## src/rtl/mem_stage.sv

```systemverilog
// Memory-access pipeline stage: issues one load/store at a time to the memory
// controller, stalls the pipeline while it is outstanding, and extends load data.
module mem_stage (
  input  logic        clk_in,
  input  logic        rst_in,
  input  logic        rdy_in,
  input  logic [5:0]  cmdtype_in,
  input  logic [4:0]  rsd_addr_in,
  input  logic [31:0] rsd_data_in,
  input  logic        write_rsd_or_not_in,
  input  logic [31:0] mem_addr_in,
  input  logic [31:0] store_data_in,
  output logic        mem_req_out,
  output logic        mem_we_out,
  output logic [31:0] mem_addr_out,
  output logic [31:0] mem_wdata_out,
  output logic [1:0]  mem_len_out,
  input  logic        mem_done_in,
  input  logic [31:0] mem_rdata_in,
  output logic        stall_req_out,
  output logic [4:0]  rsd_addr_out,
  output logic [31:0] rsd_data_out,
  output logic        write_rsd_or_not_out
);

  localparam int unsigned CMD_W  = 6;
  localparam int unsigned DATA_W = 32;
  localparam int unsigned LEN_W  = 2;

  // Instruction-type codes shared with the decoder.
  localparam logic [CMD_W-1:0] CMD_LB  = 6'd11;
  localparam logic [CMD_W-1:0] CMD_LH  = 6'd12;
  localparam logic [CMD_W-1:0] CMD_LW  = 6'd13;
  localparam logic [CMD_W-1:0] CMD_LBU = 6'd14;
  localparam logic [CMD_W-1:0] CMD_LHU = 6'd15;
  localparam logic [CMD_W-1:0] CMD_SB  = 6'd16;
  localparam logic [CMD_W-1:0] CMD_SH  = 6'd17;
  localparam logic [CMD_W-1:0] CMD_SW  = 6'd18;

  localparam logic [LEN_W-1:0] LEN_BYTE = 2'b00;
  localparam logic [LEN_W-1:0] LEN_HALF = 2'b01;
  localparam logic [LEN_W-1:0] LEN_WORD = 2'b11;

  typedef enum logic [1:0] {
    ST_IDLE = 2'd0,
    ST_BUSY = 2'd1,
    ST_DONE = 2'd2
  } state_t;

  state_t              state;
  logic [CMD_W-1:0]    cmd_q;
  logic [DATA_W-1:0]   load_data;
  logic                is_load;
  logic                is_store;
  logic                is_mem;

  function automatic logic [LEN_W-1:0] len_of(input logic [CMD_W-1:0] cmd);
    case (cmd)
      CMD_LB, CMD_LBU, CMD_SB: len_of = LEN_BYTE;
      CMD_LH, CMD_LHU, CMD_SH: len_of = LEN_HALF;
      default:                 len_of = LEN_WORD;
    endcase
  endfunction

  function automatic logic [DATA_W-1:0] extend(input logic [CMD_W-1:0]  cmd,
                                               input logic [DATA_W-1:0] r);
    case (cmd)
      CMD_LB:  extend = {{24{r[7]}}, r[7:0]};
      CMD_LBU: extend = {24'h0, r[7:0]};
      CMD_LH:  extend = {{16{r[15]}}, r[15:0]};
      CMD_LHU: extend = {16'h0, r[15:0]};
      default: extend = r;
    endcase
  endfunction

  // Command classification of the incoming EX/MEM instruction.
  always_comb begin
    is_load  = 1'b0;
    is_store = 1'b0;
    case (cmdtype_in)
      CMD_LB, CMD_LH, CMD_LW, CMD_LBU, CMD_LHU: is_load  = 1'b1;
      CMD_SB, CMD_SH, CMD_SW:                   is_store = 1'b1;
      default: ;
    endcase
    is_mem = is_load | is_store;
  end

  // Request FSM; rdy_in low freezes everything, reset wins over all.
  always_ff @(posedge clk_in) begin
    if (rst_in) begin
      state         <= ST_IDLE;
      mem_req_out   <= 1'b0;
      mem_we_out    <= 1'b0;
      mem_addr_out  <= '0;
      mem_wdata_out <= '0;
      mem_len_out   <= LEN_BYTE;
      cmd_q         <= '0;
      load_data     <= '0;
    end else if (rdy_in) begin
      case (state)
        ST_IDLE: begin
          if (is_mem) begin
            state         <= ST_BUSY;
            mem_req_out   <= 1'b1;
            mem_we_out    <= is_store;
            mem_addr_out  <= mem_addr_in;
            mem_wdata_out <= store_data_in;
            mem_len_out   <= len_of(cmdtype_in);
            cmd_q         <= cmdtype_in;
          end
        end
        ST_BUSY: begin
          if (mem_done_in) begin
            state       <= ST_DONE;
            mem_req_out <= 1'b0;
            load_data   <= extend(cmd_q, mem_rdata_in);
          end
        end
        ST_DONE: state <= ST_IDLE;
        default: state <= ST_IDLE;
      endcase
    end
  end

  // Write-back path and stall request follow the state combinationally.
  always_comb begin
    rsd_addr_out         = rsd_addr_in;
    rsd_data_out         = rsd_data_in;
    write_rsd_or_not_out = 1'b0;
    stall_req_out        = 1'b0;
    if (!rst_in) begin
      case (state)
        ST_IDLE: begin
          if (is_mem) stall_req_out = 1'b1;
          else        write_rsd_or_not_out = write_rsd_or_not_in;
        end
        ST_BUSY: stall_req_out = 1'b1;
        ST_DONE: begin
          rsd_data_out         = load_data;
          write_rsd_or_not_out = !mem_we_out && (rsd_addr_in != 5'd0);
        end
        default: ;
      endcase
    end
  end

endmodule

```

## config.mk

```make
export PLATFORM = asap7
export DESIGN_NAME = mem_stage
export DESIGN_NICKNAME = d
export VERILOG_FILES = /design/src/rtl/mem_stage.sv
export SDC_FILE = /design/constraint.sdc
export NUM_CORES = 1
export LEC_CHECK = 0
export BUFFER_PORTS_ARGS = -buffer_cell BUFx2_ASAP7_75t_R
export CAP_MARGIN = 20
export CORE_AREA = 0.5 0.5 14.6 11.3
export CORNER = TC
export CTS_CLUSTER_SIZE = 28
export DETAILED_ROUTE_END_ITERATION = 10
export DIE_AREA = 0 0 15.1 11.8
export GPL_TIMING_DRIVEN = 0
export HOLD_SLACK_MARGIN = 5.0
export MAX_ROUTING_LAYER = M5
export PLACE_DENSITY_LB_ADDON = 0.12
export SKIP_CTS_REPAIR_TIMING = 1
export SLEW_MARGIN = 10
export SYNTH_ARGS = -nofsm -noshare
export SYNTH_HDL_FRONTEND = slang
export SYNTH_SLANG_ARGS = --single-unit
```

## constraint.sdc

```tcl
# times in ps, capacitances in fF
create_clock -name clk_in -period 330 [get_ports clk_in]
set_clock_uncertainty 15 [all_clocks]
set_input_delay 16.5 -clock clk_in [delete_from_list [all_inputs] [get_ports clk_in]]
set_output_delay 16.5 -clock clk_in [all_outputs]
set_load 10 [all_outputs]
```

==> impl_results.md, run 1 <==
* Fin crit period at 345 ps
* Number of nets in the layout at 1146
* CTS max path bufs at 2
* End of the critical path: rsd_data_out[27]
* Worst Setup Start Kind: flop
* Data required, critical path at 299 ps
* Flop2flop setup slack at 12 ps
* Worst-path clk slew at 31 ps
* Critical path endpoint category: output pin
* Total vias in the final route at 6873
* Sequential-to-total area share from yosys stat at 43.9%
* Total Wirelength at 1.95 mm
* Worst Path Class, Setup: reg2out
* Power share of the sequential group at 47.3%
* Clock latency on the worst-skew pair at 67 ps
* Power Dens Cells at 7750 nW/um^2
* Max-slew violation count at 0
* Worst hold slack at -14.1 ps
* Clock H-tree levels at 3
* Worst hold stages at 3
* Total power at 864 uW
* Status: finished with violations
* P_int at 606 uW
* Vias in the first global route at 5785
* Leak at 115 nW
* Top fanout value on the critical path at 10
* GPL Wtd Cong at 0.612
* Ys Warns at 1
* Setup TNS at -256 ps
* Full die area at 178 sq um
* First-pass GRT wire length at 2.60 mm
* I/O Pins at 251
* Crit path DAT at 313 ps
* Final ANT Viol Nets at 0
* I/O Buffers at 249
* # DRC at 0
* Reg2reg end: state[0]
* Antenna cells at 0
* TritonCTS buffer count at 9
* TritonRoute pass-1 iters at 4
* Final instance area at 111 sq um
* Initial Util at 48.6%
* Final Cycle Share at 104%
* DR iter-0 viols at 108
* Root Driver: BUFx4
* Total grt overflow at 0
* Area after DPL at 92.2 sq um
* Switch share at 29.8%
* Distinct cell type count after synthesis at 27
* Post-Syn Nets at 695
* Maximum vdd ir drop at 0.00347 V
* Unrepaired setup endpoints after global routing: yes
* Final Hold Fails at 36
* Area growth syn-to-layout at 55.2%
* Combinational group share of total power at 25.7%
* Final setup fails at 32
* Share of layout cells above drive strength 1 at 65.3%
* Setup ws final at -14.8 ps
* Failing checks: negative hold slack, negative setup slack
* Synthesized area at 71.8 sq um
* R2R depth at 9
* Largest net degree at the start of global routing at 18
* Synth Instances at 551
* Max Freq at 2.90 GHz
* Wire length per cell at 1.79 um
* Mean area per synthesized cell at 0.130 sq um
* Die height at 11.8 um
* Synthesized flop and latch total at 108
* Least-Margin Pin Slew at 80.1 ps
* # rows at 39
* Core ar. at 148 sq um
* CTS tree: built
* Clk sinks at 108
* Die Wd at 15.1 um
* Critical path startpoint: state[0]
* HPWL Detailed at 1.29 mm
* Psw at 257 uW
* Clock share of power at 26.9%
* Tot GR Track Use at 14.5%
* Worst reg2reg path startpoint: state[0]
* Layout Utilization at 75.4%
* HP Class: in2reg
* Relative slew margins at 75.0%
* Via density at 6.33
* Max Cap Viol at 0
==> area by class of cell <==
cell class / count / area [sq um]
fillers: 745 / 36.4
repair buffers: 440 / 34.7
multi-input cells: 318 / 33.0
flip-flops and latches: 108 / 31.5
plain buffers: 44 / 4.45
inverters: 81 / 3.56
well taps: 78 / 2.27
clock buffers: 12 / 1.63
clock inverters: 4 / 0.335
==> flip-flops by register name, indices dropped and copies added (netlist names) <==
name           flops
cmd_q              6
load_data         32
mem_addr_out      32
mem_len_out        2
mem_req_out        1
mem_wdata_out     32
mem_we_out         1
state              2
==> per-stage QoR <==
step | worst slack [ps] | hold slack, ps | instances
floorplan | 33.1 | 15.2 | 551
global placement | 9.79 | 34.5 | 878
detailed placement | 7.97 | 35.1 | 878
CTS | -71.3 | -43.2 | 894
global route | -23.3 | -18.8 | 1085
finish | -14.8 | -14.1 | 1085
==> Yosys cell counts <==
| cell | n | area (sq um) |
|---|---|---|
| AND4x1 | 1 | 0.102 |
| OR4x1 | 2 | 0.204 |
| INVx1 | 81 | 3.54 |
| OR2x2 | 64 | 5.60 |
| AOI211x1 | 1 | 0.175 |
| OR3x1 | 9 | 0.787 |
| AND3x1 | 4 | 0.350 |
| AO21x2 | 1 | 0.102 |
| OAI21x1 | 2 | 0.233 |
| XNOR2x2 | 1 | 0.160 |
| AND5x1 | 1 | 0.117 |
| OR5x1 | 5 | 0.583 |
| BUFx2 | 36 | 2.62 |
| AO32x1 | 1 | 0.117 |
| OA21x2 | 3 | 0.306 |
| AOI21x1 | 3 | 0.350 |
| AND2x2 | 1 | 0.0875 |
| OA211x2 | 85 | 9.91 |
| DFFHQNx1 | 108 | 31.5 |
| NOR2x2 | 1 | 0.146 |
| XOR2x2 | 1 | 0.160 |
| BUFx6f | 8 | 1.17 |
| AO21x1 | 38 | 3.32 |
| NAND2x1 | 41 | 3.59 |
| NAND3x1 | 1 | 0.160 |
| AOI221x1 | 16 | 3.27 |
| NOR2x1 | 36 | 3.15 |
==> worst min path at each step <==
stage | end | startpoint
4_1_cts | load_data[19] | mem_rdata_in[19]
3_5_place_dp | load_data[19] | mem_rdata_in[19]
3_3_place_gp | load_data[21] | mem_rdata_in[21]
5_1_grt | mem_addr_out[12] | mem_addr_in[12]
2_1_floorplan | cmd_q[3] | cmdtype_in[4]
6_report | mem_wdata_out[7] | store_data_in[7]
==> critical path, stage by stage (launching register included) <==
cell	delay, ps
DFFHQNx1	72
INVx2	16
OR3x1	42
BUFx6f	29
BUFx12f	23
NOR2x1	14
AO21x1	22
BUFx6f	24
==> power by group through the flow <==
stage	registers [mW]	logic [mW]	clock network, mW
3_5_place_dp	0.426	0.176	0
5_1_grt	0.409	0.229	0.246
6_report	0.409	0.222	0.233
2_1_floorplan	0.425	0.119	0
4_1_cts	0.409	0.176	0.235
3_3_place_gp	0.426	0.174	0
==> layout by cell type (no fill, tap or decap), types with 2 or more instances in the layout <==
cell / netlist / routed
AOI21x1: 3 / 3
BUFx3: 0 / 8
BUFx6f: 8 / 45
BUFx12f: 0 / 2
NAND2x1: 41 / 41
OA21x2: 3 / 3
BUFx4f: 0 / 2
AOI221x1: 16 / 16
AND3x1: 4 / 4
OAI21x1: 2 / 2
BUFx2: 36 / 428
BUFx4: 0 / 9
OR4x1: 2 / 2
INVx3: 0 / 3
NOR2x1: 36 / 36
AO21x1: 38 / 38
OA211x2: 85 / 85
INVx1: 81 / 80
OR2x2: 64 / 64
DFFHQNx1: 108 / 108
OR3x1: 9 / 9
OR5x1: 5 / 5
==> metal layers <==
| metal | global-route usage (%) | vias up | routed length, um |
|---|---|---|---|
| M1 | - | 2741 | - |
| M2 | 26.8 | 3502 | 744 |
| M3 | 19.1 | 500 | 887 |
| M4 | 5.16 | 130 | 228 |
| M5 | 4.24 | 0 | 85 |
| M6 | - | 0 | 0 |
| M7 | - | - | 0 |
==> kinds of logic (layout without fill, tap and decap cells) <==
kind of cell / after synthesis / count (layout) / share of synthesized area [%]
simple gates: 166 / 166 / 20.7
xor+xnor: 2 / 2 / 0.447
flops: 108 / 108 / 43.9
compound gates: 150 / 150 / 24.8
buf+inv: 125 / 581 / 10.2
Power figures use the tool's default switching activity.
==> run 2, diff against run 1 <==
==> constraint.sdc (replaced) <==
# times in ps, capacitances in fF
create_clock -name clk_in -period 330 [get_ports clk_in]
set_clock_uncertainty 15 [all_clocks]
set_input_delay 0 -clock clk_in [delete_from_list [all_inputs] [get_ports clk_in]]
set_output_delay 0 -clock clk_in [all_outputs]
set_load 10 [all_outputs]
==> impl_results.md, run 2 (synthesis results as in run 1) <==
* Status: finished with violations (unchanged)
* Failing checks: negative hold slack (was negative hold slack, negative setup slack)
* R2R depth at 9 (unchanged)
* Area growth syn-to-layout at 52.9% (was 55.2%)
* Core ar. at 148 sq um (unchanged)
* Most common library cell in the layout ignoring fill and taps: BUFx2 (unchanged)
* Final setup fails at 0 (was 32)
* Final Hold Fails at 74 (was 36)
* Power share of the sequential group at 47.7% (was 47.3%)
* P_int at 601 uW (was 606 uW)
* Antenna cells at 0 (unchanged)
* Initial Util at 48.6% (unchanged)
* Worst hold slack at -31.2 ps (was -14.1 ps)
* GPL Wtd Cong at 0.612 (unchanged)
* Vias in the first global route at 5785 (unchanged)
* Critical path endpoint category: output pin (unchanged)
* Clock H-tree levels at 3 (unchanged)
* Clock latency on the worst-skew pair at 68 ps (was 67 ps)
* Combinational group share of total power at 25.2% (was 25.7%)
* I/O Pins at 251 (unchanged)
* Die height at 11.8 um (unchanged)
* Full die area at 178 sq um (unchanged)
* CTS tree: built (unchanged)
* Worst Setup Start Kind: flop (unchanged)
* Clk sinks at 108 (unchanged)
* Crit path DAT at 311 ps (was 313 ps)
* Layout Utilization at 74.3% (was 75.4%)
* First-pass GRT wire length at 2.60 mm (unchanged)
* # DRC at 0 (unchanged)
* Via density at 6.32 (was 6.33)
* Leak at 112 nW (was 115 nW)
* Number of nets in the layout at 1141 (was 1146)
* Biggest regs: load_data x32, mem_addr_out x32, mem_wdata_out x32 (unchanged)
* Wire length per cell at 1.75 um (was 1.79 um)
* Final ANT Viol Nets at 0 (unchanged)
* HPWL Detailed at 1.29 mm (unchanged)
* # rows at 39 (unchanged)
* Data required, critical path at 315 ps (was 299 ps)
* Area after DPL at 92.2 sq um (unchanged)
* Setup ws final at 3.94 ps (was -14.8 ps)
* Largest net degree at the start of global routing at 18 (unchanged)
* Root Driver: BUFx4 (unchanged)
* Fin crit period at 326 ps (was 345 ps)
* Worst-path clk slew at 33 ps (was 31 ps)
* Worst Path Class, Setup: reg2out (unchanged)
* HP Class: in2reg (unchanged)
* Switch share at 29.8% (about the same)
* Total Wirelength at 1.89 mm (was 1.95 mm)
* CTS max path bufs at 2 (unchanged)
* TritonCTS buffer count at 9 (unchanged)
* Filler instances at 760 (was 745)
* Place WS at 24.5 ps (was 7.97 ps)
* TritonRoute pass-1 iters at 4 (unchanged)
* Die Wd at 15.1 um (unchanged)
* Maximum vdd ir drop at 0.00305 V (was 0.00347 V)
* Unrepaired setup endpoints after global routing: yes (unchanged)
* Final Cycle Share at 98.8% (was 104%)
* Total vias in the final route at 6821 (was 6873)
* Max Freq at 3.07 GHz (was 2.90 GHz)
* Relative slew margins at 75.1% (was 75.0%)
* Most frequent cells in the layout: 429 x BUFx2, 108 x DFFHQNx1, 85 x OA211x2 (was 428 x BUFx2, 108 x DFFHQNx1, 85 x OA211x2)
* DR iter-0 viols at 105 (was 108)
* Clock share of power at 27.1% (was 26.9%)
* Least-Margin Pin Slew at 79.6 ps (was 80.1 ps)
* Worst hold stages at 3 (unchanged)
* I/O Buffers at 249 (unchanged)
* Tot GR Track Use at 14.5% (unchanged)
* Max-slew violation count at 0 (unchanged)
* Power Dens Cells at 7810 nW/um^2 (was 7750 nW/um^2)
* Max Cap Viol at 0 (unchanged)
* Final instance area at 110 sq um (was 111 sq um)
* Total grt overflow at 0 (unchanged)
* Top fanout value on the critical path at 10 (unchanged)
* Psw at 256 uW (was 257 uW)
* Share of layout cells above drive strength 1 at 65.2% (was 65.3%)
run 2: per-layer routing:
metal / routed length (um) / vias up / GRT usage (%)
M1: - / 2731 / -
M6: 0 / 0 / -
M3: 871 / 458 / 19.1
M2: 731 / 3497 / 26.8
M4: 209 / 135 / 5.16
M7: 0 / - / -
M5: 83 / 0 / 4.24
run 2: per-stage QoR:
step                cells  setup TNS [ps]  total power, mW
finish               1080               0            0.857
global route         1080           -45.8            0.878
detailed placement    878               0            0.602
CTS                   894           -1480            0.820
global placement      878               0            0.600
floorplan             551               0            0.544
run 2: cell type report:
class | count | area [sq um] | share of cell area, %
tap | 78 | 2.27 | 2.07
buffer | 44 | 4.07 | 3.70
timing repair buffer | 435 | 33.5 | 30.5
multi-input combinational | 318 | 33.0 | 30.0
inverter | 81 | 3.56 | 3.24
clock buffer | 12 | 1.63 | 1.49
clock inverter | 4 | 0.335 | 0.305
sequential | 108 | 31.5 | 28.7
run 2: critical path: stages, from the launching register on:
cell      delay (ps)
DFFHQNx1          73
INVx2             16
OR3x1             38
BUFx6f            26
BUFx3             29
AO21x1            29
BUFx4f            28
run 2: power by group through the flow:
stage | Sequential (mW) | Combinational, mW | Clock [mW]
CTS | 0.409 | 0.176 | 0.235
global route | 0.409 | 0.223 | 0.246
finish | 0.409 | 0.216 | 0.233
detailed placement | 0.426 | 0.176 | 0
global placement | 0.426 | 0.174 | 0
floorplan | 0.425 | 0.119 | 0
run 2: final timing paths:
| check | slack (ps) | from | endpoint |
|---|---|---|---|
| worst min register to register | 49 | load_data[25] | load_data[25] |
| worst max register to register | 10 | state[0] | mem_addr_out[28] |
| worst max-delay path | 4 | state[0] | rsd_data_out[3] |
| worst min-delay path | -31 | store_data_in[7] | mem_wdata_out[7] |
==> run 3, diff against run 2 <==
==> config.mk (replaced) <==
export PLATFORM = asap7
export DESIGN_NAME = mem_stage
export DESIGN_NICKNAME = d
export VERILOG_FILES = /design/src/rtl/mem_stage.sv
export SDC_FILE = /design/constraint.sdc
export NUM_CORES = 1
export LEC_CHECK = 0
export CAP_MARGIN = 20
export CORE_AREA = 0.5 0.5 12.1 12.3
export CORNER = TC
export CTS_CLUSTER_SIZE = 28
export DETAILED_ROUTE_END_ITERATION = 10
export DIE_AREA = 0 0 12.6 12.8
export DONT_BUFFER_PORTS = 1
export GPL_TIMING_DRIVEN = 0
export HOLD_SLACK_MARGIN = 5.0
export MAX_ROUTING_LAYER = M5
export PLACE_DENSITY_LB_ADDON = 0.12
export SLEW_MARGIN = 10
export SYNTH_ARGS = -nofsm -noshare
export SYNTH_HDL_FRONTEND = slang
export SYNTH_SLANG_ARGS = --single-unit
==> impl_results.md, run 3 (synthesis results as in run 1) <==
* Most common library cell in the layout ignoring fill and taps: BUFx2 (unchanged)
* # rows at 43 (was 39)
* Max-slew violation count at 0 (unchanged)
* Worst hold slack at -31.6 ps (was -31.2 ps)
* Max Freq at 3.08 GHz (was 3.07 GHz)
* Number of nets in the layout at 1001 (was 1141)
* Share of layout cells above drive strength 1 at 63.2% (was 65.2%)
* Top fanout value on the critical path at 10 (unchanged)
* GPL Wtd Cong at 0.638 (was 0.612)
* Worst-path clk slew at 32 ps (was 33 ps)
* Total vias in the final route at 6308 (was 6821)
* Placed cell count at 637 (was 878)
* Multi-input logic area at 33.4 sq um (was 33.0 sq um)
* Clk sinks at 108 (unchanged)
* Root Driver: BUFx4 (unchanged)
* Die height at 12.8 um (was 11.8 um)
* Most frequent cells in the layout: 323 x BUFx2, 108 x DFFHQNx1, 85 x OA211x2 (was 429 x BUFx2, 108 x DFFHQNx1, 85 x OA211x2)
* Status: finished with violations (unchanged)
* Final Hold Fails at 58 (was 74)
* TritonCTS buffer count at 9 (unchanged)
* Core ar. at 134 sq um (was 148 sq um)
* Fin crit period at 325 ps (was 326 ps)
* M2 WL at 614 um (was 731 um)
* Hold wc startpoint: mem_addr_in[30] (was store_data_in[7])
* Area growth syn-to-layout at 37.6% (was 52.9%)
* Final ANT Viol Nets at 0 (unchanged)
* Largest net degree at the start of global routing at 18 (unchanged)
* Final setup fails at 0 (unchanged)
* DR iter-0 viols at 162 (was 105)
* Top sig layer: M5 (unchanged)
* Unrepaired setup endpoints after global routing: yes (unchanged)
* Maximum vdd ir drop at 0.00464 V (was 0.00305 V)
* Crit path DAT at 377 ps (was 311 ps)
* Leak at 100 nW (was 112 nW)
* Critical path endpoint category: flop (was output pin)
* Critical path startpoint: state[1] (was state[0])
* M3 WL at 861 um (was 871 um)
* CTS tree: built (unchanged)
* R2R depth at 10 (was 9)
* End of the critical path: mem_addr_out[15] (was rsd_data_out[3])
* Vias in the first global route at 5445 (was 5785)
* I/O Buffers at 0 (was 249)
* HP Class: in2reg (unchanged)
* Wire length per cell at 1.90 um (was 1.75 um)
* Tot GR Track Use at 15.3% (was 14.5%)
* Die Wd at 12.6 um (was 15.1 um)
* Worst reg2reg path startpoint: state[1] (was state[0])
* Via density at 6.65 (was 6.32)
* Antenna cells at 0 (unchanged)
* Filler instances at 633 (was 760)
* Power Dens Cells at 8490 nW/um^2 (was 7810 nW/um^2)
* Clock H-tree levels at 3 (unchanged)
* Least-Margin Pin Slew at 150 ps (was 79.6 ps)
* Worst Path Class, Setup: reg2reg (was reg2out)
* Clock latency on the worst-skew pair at 67 ps (was 68 ps)
* First-pass GRT wire length at 2.48 mm (was 2.60 mm)
* Max Cap Viol at 0 (unchanged)
* Total Wirelength at 1.80 mm (was 1.89 mm)
* Initial Util at 53.5% (was 48.6%)
* # DRC at 0 (unchanged)
* Reg2reg end: mem_addr_out[15] (was mem_addr_out[28])
* Final Cycle Share at 98.4% (was 98.8%)
* Flop2flop setup slack at 5 ps (was 10 ps)
* Biggest regs: load_data x32, mem_addr_out x32, mem_wdata_out x32 (unchanged)
* Data required, critical path at 382 ps (was 315 ps)
* Sequential cell area at 31.5 sq um (unchanged)
* HPWL Detailed at 1.10 mm (was 1.29 mm)
* CTS max path bufs at 2 (unchanged)
* Relative slew margins at 53.1% (was 75.1%)
* Non-filler cells, final at 948 (was 1080)
* TritonRoute pass-1 iters at 4 (unchanged)
* I/O Pins at 251 (unchanged)
* Worst Setup Start Kind: flop (unchanged)
* M4 wire length at 189 um (was 209 um)
* Failing checks: negative hold slack (unchanged)
* Total grt overflow at 0 (unchanged)
* Full die area at 161 sq um (was 178 sq um)
==> run 3: cell count changes in the layout (fill, tap and decap cells not counted) <==
cell,before,now
AO21x1,38,6
BUFx12f,0,1
BUFx10,1,3
BUFx2,429,323
BUFx3,16,6
AO21x2,1,33
INVx3,3,2
INVx5,0,1
INVx6,1,0
BUFx6f,29,8
BUFx4f,6,1
==> run 3: timing repair <==
action                                 4_1_cts  5_1_grt
hold buffers                               132      159
setup endpoints to repair                   33       43
pin swaps                                    1        1
gates resized for setup                     39        2
endpoints found under the hold margin      108      106
setup buffers                                2        2
==> run 3: worst min path at each step <==
stage | end | slack, ps | cells after the start
after floorplan | cmd_q[3] | -1 | 2
after global placement | cmd_q[3] | -0.1 | 2
after detailed placement | load_data[29] | 0.1 | 2
after CTS | load_data[29] | -58 | 3
after global routing | mem_addr_out[28] | -37 | 3
final | mem_addr_out[30] | -32 | 3
==> run 3: critical path, stage by stage (launching register included) <==
cell and delay, ps:
DFFHQNx1 60, BUFx3 25, NAND2x1 13, OR3x1 34, AO21x2 30, BUFx6f 25, BUFx6f 24, OR2x2 24
BUFx2 18, OA211x2 34, BUFx2 20
==> run 3: through the flow <==
stage               setup TNS (ps)  setup WS [ps]  util [%]  power [mW]  instance area [sq um]
finish                           0           5.43      73.7       0.839                   98.8
global route                 -57.7          -4.48      73.7       0.857                   98.8
CTS                              0           5.27      64.8       0.813                   86.9
detailed placement               0           22.6      55.4       0.552                   74.3
global placement                 0           25.1      55.4       0.551                   74.3
floorplan                        0           44.6         -       0.544                   71.8
==> run 3: layout make-up <==
cell class,count,area share (%)
Multi-Input combinational cell,318,33.8
Sequential cell,108,31.9
Timing Repair Buffer,295,21.8
Buffer,44,4.10
Inverter,81,3.60
Tap cell,86,2.54
Clock buffer,13,1.99
Clock inverter,3,0.251
==> run 3: power by group <==
part | switching (mW) | internal (mW)
logic | 0.110 | 0.0689
clock network | 0.130 | 0.122
registers | 0.00540 | 0.403
==> run 3: layer usage <==
metal  up-vias  global-route usage (%)
M5           0                    6.65
M4         155                    4.97
M7           -                       -
M6           0                       -
M3         528                    22.3
M2        3174                    24.2
M1        2451                       -
